File: src/rtl/i2s_tx.sv
// I2S transmitter: one-entry sample buffer, clk24-derived BCLK/LRCLK, same sample in both slots.
// Define I2S_TX_LJ_EN for left-justified framing (no 1-bit delay); default is standard I2S.
module i2s_tx #(
  parameter int BCLK_DIV = 4
) (
  input  logic        clk24,
  input  logic        rst,
  input  logic [15:0] in_data,
  input  logic        in_valid,
  output logic        in_ready,
  input  logic        underrun_clr,
  output logic        underrun,
  output logic        frame_start,
  output logic        i2s_bclk,
  output logic        i2s_lrclk,
  output logic        i2s_sdata
);

  localparam int DIV_W = (BCLK_DIV > 1) ? $clog2(BCLK_DIV) : 1;
  localparam logic [DIV_W-1:0] DIV_LAST = DIV_W'(BCLK_DIV - 1);

  logic [DIV_W-1:0] div_cnt_q, div_cnt_d;
  logic             bclk_q, bclk_d;
  logic [5:0]       bit_cnt_q, bit_cnt_d;
  logic             lrclk_q, lrclk_d;
  logic             sdata_q, sdata_d;
  logic             full_q, full_d;
  logic [15:0]      buf_q, buf_d;
  logic [15:0]      cur_q, cur_d;
  logic             underrun_q, underrun_d;

  logic             wrap;
  logic             fall_evt;
  logic             load;
  logic             accept;
  logic [4:0]       slot_k;
  logic             ser_bit;

  // Handshake: in_ready is simply !full. A transfer happens on any rising edge
  // where in_valid & in_ready; the producer must hold in_data while in_valid=1
  // and in_ready=0. In the load cycle with the buffer empty, a valid sample
  // bypasses the buffer straight into cur_sample.
  assign in_ready    = ~full_q;
  assign accept      = in_valid & ~full_q;

  assign wrap        = (div_cnt_q == DIV_LAST);
  assign fall_evt    = wrap & bclk_q;
  assign load        = fall_evt & (bit_cnt_q == 6'd63);

  assign frame_start = load;
  assign underrun    = underrun_q;
  assign i2s_bclk    = bclk_q;
  assign i2s_lrclk   = lrclk_q;
  assign i2s_sdata   = sdata_q;

  always_comb begin
    div_cnt_d = wrap ? '0 : div_cnt_q + DIV_W'(1);
    bclk_d    = wrap ? ~bclk_q : bclk_q;
    bit_cnt_d = fall_evt ? bit_cnt_q + 6'd1 : bit_cnt_q;
  end

  always_comb begin
    full_d     = full_q;
    buf_d      = buf_q;
    cur_d      = cur_q;
    underrun_d = underrun_q;
    if (underrun_clr) begin
      underrun_d = 1'b0;
    end
    if (load) begin
      if (full_q) begin
        cur_d  = buf_q;
        full_d = 1'b0;
      end else if (in_valid) begin
        cur_d = in_data;
      end else begin
        // Set has priority over a coincident clear.
        underrun_d = 1'b1;
      end
    end else if (accept) begin
      buf_d  = in_data;
      full_d = 1'b1;
    end
  end

  // Slot bits come from the post-increment bit count and the post-load sample,
  // so the first data bit of a frame already carries the freshly loaded value.
  always_comb begin
    slot_k  = bit_cnt_d[4:0];
    ser_bit = 1'b0;
`ifdef I2S_TX_LJ_EN
    if (slot_k <= 5'd15) begin
      ser_bit = cur_d[4'(5'd15 - slot_k)];
    end
`else
    if ((slot_k >= 5'd1) && (slot_k <= 5'd16)) begin
      ser_bit = cur_d[4'(5'd16 - slot_k)];
    end
`endif
    lrclk_d = fall_evt ? bit_cnt_d[5] : lrclk_q;
    sdata_d = fall_evt ? ser_bit : sdata_q;
  end

  always_ff @(posedge clk24 or posedge rst) begin
    if (rst) begin
      div_cnt_q  <= '0;
      bclk_q     <= 1'b0;
      bit_cnt_q  <= 6'd63;
      lrclk_q    <= 1'b1;
      sdata_q    <= 1'b0;
      full_q     <= 1'b0;
      buf_q      <= 16'h0000;
      cur_q      <= 16'h0000;
      underrun_q <= 1'b0;
    end else begin
      div_cnt_q  <= div_cnt_d;
      bclk_q     <= bclk_d;
      bit_cnt_q  <= bit_cnt_d;
      lrclk_q    <= lrclk_d;
      sdata_q    <= sdata_d;
      full_q     <= full_d;
      buf_q      <= buf_d;
      cur_q      <= cur_d;
      underrun_q <= underrun_d;
    end
  end

endmodule

File: config.mk
export PLATFORM = asap7
export DESIGN_NAME = i2s_tx
export DESIGN_NICKNAME = d
export VERILOG_FILES = /design/src/rtl/i2s_tx.sv
export SDC_FILE = /design/constraint.sdc
export NUM_CORES = 1
export LEC_CHECK = 0
export ABC_AREA = 1
export BUFFER_PORTS_ARGS = -buffer_cell BUFx4_ASAP7_75t_R
export CAP_MARGIN = 10
export CORE_MARGIN = 3
export CORE_UTILIZATION = 54
export CORNER = WC
export CTS_CLUSTER_DIAMETER = 50
export DETAILED_ROUTE_END_ITERATION = 6
export PLACE_DENSITY = 0.82
export SLEW_MARGIN = 20
export SYNTH_ARGS = -nofsm -noshare
export SYNTH_HDL_FRONTEND = slang
export SYNTH_SLANG_ARGS = --single-unit
File: constraint.sdc
# times in ps, capacitances in fF
create_clock -name clk24 -period 485 [get_ports clk24]
set_input_delay 24.25 -clock clk24 [delete_from_list [all_inputs] [get_ports clk24]]
set_output_delay 24.25 -clock clk24 [all_outputs]
set_load 3 [all_outputs]
==> results of run 1 <==
## worst register-to-register path: stages (launching register included)
cell	delay [ps]
DFFASRHQNx1	117
NOR3x2	50
NAND2x2	47
NOR2x1	28
XOR2x2	61
XOR2x2	51
BUFx2	35
AOI21x1	21
NOR3x1	24
OAI21x1	20
## layout by cell type, fill, tap and decap left out, drive strengths merged, types with 4 or more instances in the layout
cell type   n
TIEHI      45
DFFASRHQN  45
AOI21      16
AOI22       6
OR2         4
NOR2       60
INV        48
XOR2        9
AO21       30
NAND2      22
OAI21      30
AND3        8
AND2        4
BUF        93
## per-layer routing
metal  part of all wire [%]  vias to the layer above  wire [um]
M2                       35                     1547        260
M1                        -                     1152          -
M5                      5.1                        0         38
M7                        0                        -          0
M6                        0                        0          0
M4                      7.7                       32         57
M3                       52                      132        388
## worst paths after layout
path | to | cells after the start
min in group clk24 | underrun | 5
worst min register to register | cur_q[2] | 1
max in group asynchronous | cur_q[3] | 6
worst max register to register | i2s_sdata | 9
worst min-delay path | div_cnt_q[0] | 4
worst max-delay path | i2s_sdata | 9
## logic make-up (layout without fill, tap and decap cells)
logic type / Yosys count / in the layout / synth area share, %
AND/OR/NAND/NOR: 102 / 102 / 23.38
AO/OA/AOI/OAI: 85 / 85 / 22.80
buffers and inverters: 59 / 141 / 7.997
flip-flops: 45 / 45 / 42.15
XOR/XNOR: 9 / 9 / 3.566
other: 1 / 45 / 0.1081
## per-stage QoR
stage	area, sq um	worst slack [ps]	hold WS [ps]	instances
final	51.67	11.52	10.84	489
after global routing	51.67	-4.460	7.160	489
after CTS	50.80	0.4061	1.921	481
after detailed placement	47.55	7.385	58.79	438
after global placement	47.20	15.48	72.80	436
after floorplan	42.46	-12.47	34.85	345
## flip-flops by register name, indices dropped and copies added, names as in the netlist
name and flops:
full_q 1, underrun 1, bit_cnt_q 6, buf_q 16, i2s_sdata 1, i2s_lrclk 1, cur_q 16, i2s_bclk 1
div_cnt_q 2
## cell usage after synthesis (all sizes together)
master     number  area share (%)
NOR2           60              13
INV            46             5.3
DFFASRHQN      45              42
AO21           30             6.5
OAI21          30             8.6
NAND2          22             4.9
AOI21          16             4.6
BUF            13             2.7
XOR2            9             3.6
AND3            8             1.7
AOI22           6             2.2
AND2            4            0.86
OR2             4            0.86
NAND3           2            0.79
NOR3            2             1.1
AO32            1            0.29
OA21            1            0.25
OAI22           1            0.36
TIEHI           1            0.11
## area by class of cell
| cell class | instances | area (sq um) |
|---|---|---|
| Clock buffer | 6 | 0.5395 |
| Clock inverter | 2 | 0.1604 |
| Fill cell | 353 | 20.19 |
| Inverter | 46 | 2.158 |
| Multi-Input combinational cell | 196 | 20.31 |
| Sequential cell | 45 | 17.06 |
| Tap cell | 62 | 1.808 |
| Tie cell | 45 | 1.968 |
| Timing Repair Buffer | 87 | 7.669 |
## what timing repair did
action	in CTS	in global routing
hold endpoints to repair	25	1
setup buffers	0	7
hold buffers	35	1
resized for setup	0	4
setup endpoints to repair	0	1
## power groups by stage
stage / Clock [uW] / Sequential (uW) / Combinational, uW
after global placement: 0 / 77.2 / 23.4
after global routing: 46.5 / 75.4 / 30.0
final: 43.0 / 75.1 / 28.2
after detailed placement: 0 / 77.2 / 24.2
after floorplan: 0 / 77.0 / 18.3
after CTS: 44.1 / 75.1 / 28.0
==> results.py, run 1 <==
metrics = {
    "critical_path": {
        "max_stage_delay_ps": 117,
        "cp-end-kind": "register",
        "critical_path_peak_fanout": 6,
        "start_kind": "register",
        "rrSetupSlack_ps": 12,
        "cp.required_ps": 547,
        "crit_arrival_ps": 535,
        "timing.rr.start": "i2s_bclk",
        "crit_start": "i2s_bclk",
        "critPathSlowestCell": "DFFASRHQNx1",
        "cpMostUsedCell": "XOR2x2",
        "cp_top_family": "simple AND/OR/NAND/NOR gates",
        "crit_chain": "NOR3x2 > NAND2x2 > NOR2x1 > XOR2x2 > XOR2x2 > BUFx2 > AOI21x1 > NOR3x1 > OAI21x1",
        "critPathKind": "reg2reg",
        "cp_num_buf_inv": 1,
    },
    "run_status": {
        "status": "finished, final reports clean",
    },
    "floorplanning": {
        "die_y_um": 14.66,
        "initial_core_util_pct": 56.32,
        "die_area_sq_um": 214.8,
        "core_sq_um": 71.86,
        "die-width_um": 14.66,
        "boundaryPins": 26,
        "rows": 31,
    },
    "global_routing": {
        "top_usage_layer": "M3",
        "grt_pass1_vias": 2755,
        "grt_pass1_wl_um": 1239,
        "grtUsagem4_pct": 1.383,
        "overflow": 0,
        "grt_use_m2_pct": 8.777,
        "grt_max_degree": 33,
        "m3_usage_pct": 9.169,
        "track_usage_pct": 4.304,
    },
    "final_layout": {
        "fin_util_pct": 71.90,
        "antennaDiodeCount": 0,
        "fin_nets": 446,
        "area_growth_pct": 27.67,
        "drive_gt1_share_pct": 29.27,
    },
    "route": {
        "drc": 0,
        "drt_iter0_drc": 47,
        "drt-total-wl_um": 745,
        "ant_nets": 0,
        "dr.pass1.iters": 4,
        "route.vias.total": 2863,
        "via_per_inst": 5.855,
        "wl_per_cell_um": 1.524,
    },
    "timing": {
        "skew_ps": 9.447,
        "drv_slew": 0,
        "tightest_slew_ps": 100.1,
        "setup-tns-final_ps": 0,
        "finalCritPeriodShare_pct": 97.62,
        "setup_violations": 0,
        "slew_headroom_pct": 68.71,
        "fmaxAchievable_mhz": 2112,
        "min_period_ps": 473.5,
        "hold_violations": 0,
        "grt_setup_unrepaired": "true",
    },
    "placement": {
        "place_hpwl_um": 583.5,
        "io_buffer_count": 25,
        "place.gp.congestion": 0.5502,
    },
    "power_and_ir_drop": {
        "p_leak_uw": 0.5822,
        "finalPower_uw": 146.4,
        "p_sw_uw": 43.99,
        "p_comb_share_pct": 19.3,
        "clkPwrFrac_pct": 29.4,
        "cell_internal_pwr_uw": 101.8,
        "swShare_pct": 30.06,
        "max-vdd-ir-drop_v": 0.001213,
        "p_seq_share_pct": 51.3,
        "cellPowerDensity_mw_per_mm2": 2832,
    },
    "min_path": {
        "hp-class": "in2async",
    },
    "clock_tree": {
        "path_clk_slew_ps": 61,
        "root_buffer": "BUFx2",
        "cts.sinks": 45,
        "clk_latency_ps": 83,
        "tritoncts": "built",
        "cts_buffers": 5,
        "cts_buffer_depth": 2,
        "h-tree-depth": 2,
    },
    "synth": {
        "yosysSeqAreaShare_pct": 42.15,
        "synthCells": 301,
        "synthesis.area_sq_um": 40.47,
        "synth.distinct_cells": 26,
        "synth_seq_cells": 45,
        "syn_avg_cell_area_sq_um": 0.1345,
        "yosysWarnings": 1,
    },
    "job": {
        "cap_viol_max_count": 0,
    },
}
No activity file was read; power rests on OpenSTA's default activity.
==> inputs of run 2 (changes only) <==
--- a/config.mk
+++ b/config.mk
@@ -8,7 +8,8 @@
 export ABC_AREA = 1
 export BUFFER_PORTS_ARGS = -buffer_cell BUFx4_ASAP7_75t_R
 export CAP_MARGIN = 10
-export CORE_MARGIN = 3
+export CORE_ASPECT_RATIO = 1.5
+export CORE_MARGIN = 1.2
 export CORE_UTILIZATION = 54
 export CORNER = WC
 export CTS_CLUSTER_DIAMETER = 50
==> run 2 against run 1 <==
  * Sequential power barely moved
  * Total power decreased by 3.9%
  * Sequential share of layout area is 0.22 points lower
  * Setup slack better by 5.6 ps
  * Clock power decreased by 11%
  * Non-clock buffer count increased by 3
  * Critical path type unchanged
  * Critical endpoint unchanged
  * Highest routed layer unchanged
==> results.py, run 2 (synthesized netlist as in run 1, its figures left out) <==
metrics = {
    "min_path": {
        "worstHoldStart": "underrun_clr",
        "hold_depth": 5,
        "hold_end": "underrun",
        "hp-class": "in2reg",
    },
    "critical_path": {
        "r2r_cells": 9,
        "cp.required_ps": 541,
        "critPathSlowestCell": "DFFASRHQNx1",
        "cp_num_buf_inv": 1,
        "max_stage_delay_ps": 115,
        "cp-end-kind": "register",
        "rrSetupSlack_ps": 17,
        "cpMostUsedCell": "OAI21x1",
        "critPathKind": "reg2reg",
        "cp_top_family": "XOR/XNOR gates",
        "timing.rr.start": "div_cnt_q[1]",
        "critical_path_peak_fanout": 6,
        "crit_arrival_ps": 524,
        "start_kind": "register",
        "rr_endpoint": "i2s_sdata",
        "crit_chain": "NOR3x2 > XOR2x2 > NOR2x2 > XOR2x2 > INVx2 > OAI21x1 > NAND2x1 > OAI21x1 > OAI21x1",
    },
    "power_and_ir_drop": {
        "p_comb_share_pct": 19.6,
        "p_seq_share_pct": 53.3,
        "swShare_pct": 29.43,
        "cell_internal_pwr_uw": 98.70,
        "cellPowerDensity_mw_per_mm2": 2705,
        "max-vdd-ir-drop_v": 0.0009426,
        "p_sw_uw": 41.41,
        "clkPwrFrac_pct": 27.1,
        "p_leak_uw": 0.5843,
    },
    "route": {
        "route.vias.total": 2825,
        "dr.pass1.iters": 3,
        "wl_m2_um": 252,
        "drt-total-wl_um": 731,
        "via_per_inst": 5.583,
        "wl_per_cell_um": 1.445,
        "ant_nets": 0,
        "drc": 0,
        "wl_m3_um": 403,
        "drt_iter0_drc": 15,
        "dr_wl_m4_um": 55,
    },
    "clock_tree": {
        "tritoncts": "built",
        "cts_buffer_depth": 2,
        "root_buffer": "BUFx2",
        "path_clk_slew_ps": 54,
        "cts_buffers": 5,
        "h-tree-depth": 2,
        "clk_latency_ps": 83,
        "cts.sinks": 45,
    },
    "timing": {
        "hold_slack_ps": 20.45,
        "drv_slew": 0,
        "setup_violations": 0,
        "finalCritPeriodShare_pct": 96.46,
        "slew_headroom_pct": 28.55,
        "tightest_slew_ps": 228.6,
        "skew_ps": 10.22,
        "min_period_ps": 467.8,
        "grt_setup_unrepaired": "true",
        "hold_violations": 0,
        "fmaxAchievable_mhz": 2138,
    },
    "run_status": {
        "status": "finished, final reports clean",
    },
    "global_routing": {
        "overflow": 0,
        "track_usage_pct": 7.652,
        "m3_usage_pct": 17.20,
        "grt_max_degree": 32,
        "grt_use_m2_pct": 15.76,
        "grtUsagem4_pct": 1.709,
        "grt_pass1_wl_um": 1216,
        "grt_pass1_vias": 2756,
        "top_usage_layer": "M3",
    },
    "floorplanning": {
        "die_area_sq_um": 123.1,
        "die-width_um": 9.468,
        "boundaryPins": 26,
        "initial_core_util_pct": 56.19,
        "rows": 38,
        "core_sq_um": 72.03,
        "die_y_um": 13.00,
    },
    "final_layout": {
        "fin_nets": 449,
        "drive_gt1_share_pct": 30.23,
        "layout_commonest_cell": "BUFx2",
        "reg_top3": "buf_q (16), cur_q (16), bit_cnt_q (6)",
        "layout_common_cells": "BUFx2, NOR2x1, DFFASRHQNx1, TIEHIx1, INVx1",
        "area_growth_pct": 28.53,
        "antennaDiodeCount": 0,
        "fin_area_sq_um": 52.02,
    },
    "job": {
        "cap_viol_max_count": 0,
    },
    "placement": {
        "io_buffer_count": 25,
        "place.gp.congestion": 0.5294,
        "place_hpwl_um": 544.2,
        "place_area_sq_um": 47.62,
    },
}
[run 2: changes by cell type in the layout (fill, tap and decap cells not counted)]
| cell | before | now |
|---|---|---|
| BUFx2 | 58 | 63 |
| NOR2x2 | 2 | 3 |
| BUFx3 | 2 | 6 |
| BUFx4f | 0 | 1 |
| NOR2x1 | 58 | 57 |
| INVx4 | 1 | 0 |
| INVx1 | 40 | 39 |
| BUFx10 | 1 | 0 |
| BUFx8 | 1 | 0 |
| BUFx6f | 6 | 3 |
[run 2: per-layer routing]
layer | share of wire (%) | vias up
M6 | 0 | 0
M5 | 2.6 | 0
M2 | 34 | 1527
M1 | - | 1158
M3 | 55 | 118
M7 | 0 | -
M4 | 7.5 | 22
[run 2: how the worst max path moves through the flow]
stage	startpoint	endpoint	slack [ps]	cells after the start
floorplan	div_cnt_q[0]	i2s_sdata	-12	10
global placement	div_cnt_q[0]	buf_q[7]	19	7
global route	div_cnt_q[1]	i2s_sdata	-3	9
detailed placement	i2s_bclk	i2s_sdata	11	10
finish	div_cnt_q[1]	i2s_sdata	17	9
CTS	i2s_bclk	i2s_sdata	3	10
[run 2: cell type report]
type | count | area (sq um)
multi-input combinational | 196 | 20.37
fill | 379 | 20.00
sequential | 45 | 17.06
timing repair buffer | 90 | 7.640
tap | 76 | 2.216
inverter | 46 | 2.187
tie | 45 | 1.968
clock buffer | 8 | 0.5832
[run 2: worst reg2reg max path, delay by kind of cell, from the launching register on]
kind	cells	stage delay (ps)
xor gates and xnor gates	2	145
DFF	1	115
and+or+nand+nor	3	104
AOI/OAI and AO/OA	3	58
buffers and inverters	1	21
[run 2: power by group through the flow]
stage	registers (uW)	logic, uW	clock network (uW)
after global routing	75.3	29.1	41.6
final	75.0	27.5	38.1
after floorplan	77.0	18.3	0
after CTS	75.0	26.6	39.4
after detailed placement	77.2	23.5	0
after global placement	77.1	23.4	0
[run 2: what timing repair did]
item                                   CTS  global route
hold buffers                            28             7
endpoints found under the hold margin   27             7
setup endpoints to repair                0            14
gates resized for setup                  0            12
setup buffers                            0            11
[run 2: per-stage QoR]
| stage | power (uW) | worst slack (ps) | utilization, % | setup TNS, ps | instances |
|---|---|---|---|---|---|
| final | 140.7 | 17.16 | 72.23 | 0 | 506 |
| after global routing | 146.1 | -3.126 | 72.23 | -6.572 | 506 |
| after CTS | 141.1 | 3.164 | 69.76 | 0 | 488 |
| after detailed placement | 100.7 | 10.51 | 66.11 | 0 | 452 |
| after global placement | 100.5 | 19.22 | 66.11 | 0 | 452 |
| after floorplan | 95.32 | -12.47 | - | -12.47 | 345 |
==> inputs of run 3 (changes only) <==
--- a/config.mk
+++ b/config.mk
@@ -6,7 +6,7 @@
 export NUM_CORES = 1
 export LEC_CHECK = 0
 export ABC_AREA = 1
-export BUFFER_PORTS_ARGS = -buffer_cell BUFx4_ASAP7_75t_R
+export BUFFER_PORTS_ARGS = -buffer_cell BUFx2_ASAP7_75t_R
 export CAP_MARGIN = 10
 export CORE_ASPECT_RATIO = 1.5
 export CORE_MARGIN = 1.2
==> run 3 against run 2 <==
  * Worst hold slack worse by 7.7 ps
  * Via count increased by 2.4%
  * Die area stayed put
  * Global-route usage decreased by 0.13 points
  * Sequential power is essentially flat
  * Maximum frequency is 0.25% higher
  * Clock power is 6.0% higher
==> results.py, run 3 (synthesized netlist as in run 1, its figures left out) <==
metrics = {
    "job": {
        "cap_viol_max_count": 0,
    },
    "placement": {
        "io_buffer_count": 25,
        "place_hpwl_um": 544.9,
        "place_area_sq_um": 46.80,
        "place.gp.congestion": 0.5353,
        "placedCellCount": 450,
    },
    "final_layout": {
        "area_growth_pct": 25.90,
        "layout_commonest_cell": "BUFx2",
        "fin_nets": 447,
        "layout_common_cells": "BUFx2, NOR2x1, DFFASRHQNx1, TIEHIx1, INVx1",
        "antennaDiodeCount": 0,
        "fin_area_sq_um": 50.96,
        "layoutNonFillerInstCount": 502,
        "drive_gt1_share_pct": 28.87,
        "reg_top3": "buf_q (16), cur_q (16), bit_cnt_q (6)",
    },
    "global_routing": {
        "overflow": 0,
        "grt_pass1_wl_um": 1196,
        "track_usage_pct": 7.519,
        "grt_max_degree": 33,
        "grt_pass1_vias": 2718,
    },
    "route": {
        "route.vias.total": 2894,
        "highest_layer": "M5",
        "drt_iter0_drc": 36,
        "ant_nets": 0,
        "dr.pass1.iters": 4,
        "dr_wl_m4_um": 48,
        "wl_m2_um": 254,
        "wl_m3_um": 397,
        "drt-total-wl_um": 719,
        "drc": 0,
        "wl_per_cell_um": 1.432,
        "via_per_inst": 5.765,
    },
    "clock_tree": {
        "clk_latency_ps": 84,
        "h-tree-depth": 2,
        "path_clk_slew_ps": 55,
        "cts.sinks": 45,
        "tritoncts": "built",
        "cts_buffers": 5,
        "cts_buffer_depth": 2,
        "root_buffer": "BUFx2",
    },
    "timing": {
        "skew_ps": 11.09,
        "tightest_slew_ps": 184.7,
        "drv_slew": 0,
        "hold_violations": 0,
        "min_period_ps": 466.7,
        "fmaxAchievable_mhz": 2143,
        "slew_headroom_pct": 42.29,
        "finalCritPeriodShare_pct": 96.22,
        "setup_violations": 0,
    },
    "critical_path": {
        "timing.rr.start": "bit_cnt_q[2]",
        "cp-end-kind": "register",
        "max_stage_delay_ps": 109,
        "cp.required_ps": 538,
        "rr_endpoint": "i2s_sdata",
        "crit_chain": "NOR2x1 > AND2x2 > NAND3x1 > BUFx3 > NOR2x1 > OAI21x1 > NAND2x1 > OAI21x1 > NAND2x1 > OAI21x1 > OAI21x1",
        "cpMostUsedCell": "OAI21x1",
        "r2r_cells": 11,
        "rrSetupSlack_ps": 18,
        "cp_num_buf_inv": 1,
        "critical_path_peak_fanout": 8,
        "start_kind": "register",
        "critPathSlowestCell": "DFFASRHQNx1",
        "worst-path-stages": 11,
        "cp_top_family": "simple AND/OR/NAND/NOR gates",
        "crit_arrival_ps": 519,
        "critPathKind": "reg2reg",
    },
    "floorplanning": {
        "die_area_sq_um": 123.1,
        "die-width_um": 9.468,
        "core_sq_um": 72.03,
        "boundaryPins": 26,
        "die_y_um": 13.00,
        "initial_core_util_pct": 56.19,
        "rows": 38,
    },
    "power_and_ir_drop": {
        "max-vdd-ir-drop_v": 0.001175,
        "p_leak_uw": 0.5424,
        "cellPowerDensity_mw_per_mm2": 2785,
    },
    "min_path": {
        "hp-class": "in2reg",
        "hold_end": "underrun",
        "hold_depth": 5,
        "worstHoldStart": "underrun_clr",
    },
    "run_status": {
        "status": "finished, final reports clean",
    },
}
-- run 3: cell types whose count changed in the layout (fill, tap and decap cells not counted), sizes merged --
cell  change
BUF       -5
NOR2      +1
-- run 3: report_power, final --
part	switching (uW)	internal (uW)
sequential	3.16	71.8
combinational	13.1	12.9
clock	25.3	15.1
-- run 3: what timing repair did --
action | 4_1_cts | 5_1_grt
pin swaps | 1 | 4
hold buffers | 36 | 0
gates cloned | 0 | 1
gates resized for setup | 0 | 4
endpoints found under the hold margin | 37 | 0
setup endpoints to repair | 1 | 7
setup buffers | 1 | 8
-- run 3: worst max path at each step --
stage / to / slack [ps] / startpoint
finish: i2s_sdata / 18 / bit_cnt_q[2]
global route: i2s_sdata / -0.03 / div_cnt_q[0]
CTS: i2s_sdata / 2 / div_cnt_q[0]
detailed placement: i2s_sdata / -3 / div_cnt_q[0]
global placement: i2s_sdata / 8 / i2s_bclk
floorplan: i2s_sdata / -12 / div_cnt_q[0]
-- run 3: layout make-up --
type | count | area (sq um)
Fill cell | 370 | 21.07
Timing Repair Buffer | 87 | 6.590
Clock buffer | 6 | 0.5686
Tap cell | 76 | 2.216
Inverter | 46 | 2.158
Tie cell | 45 | 1.968
Sequential cell | 45 | 17.06
Multi-Input combinational cell | 197 | 20.40
-- run 3: tightest hold or removal path, delay by kind of cell --
kind,cells,cell delay (ps)
compound gates,1,28
buf+inv,4,74
-- run 3: routing by layer --
metal	GRT usage, %	up-vias
M2	15.86	1590
M1	-	1153
M6	0	0
M5	2.227	0
M4	1.810	20
M7	0	-
M3	16.54	131
-- run 3: through the flow --
step           setup TNS, ps  util, %  power, uW  setup slack, ps  hold slack (ps)
6_report                   0    70.75      141.9            18.32            12.71
5_1_grt             -0.03431    70.75      146.9         -0.03431            4.949
4_1_cts                    0    69.51      142.6            2.443            5.355
3_5_place_dp          -2.811    64.98      99.66           -2.811            63.09
3_3_place_gp               0    64.98      99.38            8.453            62.53
2_1_floorplan         -12.47        -      95.32           -12.47            34.85
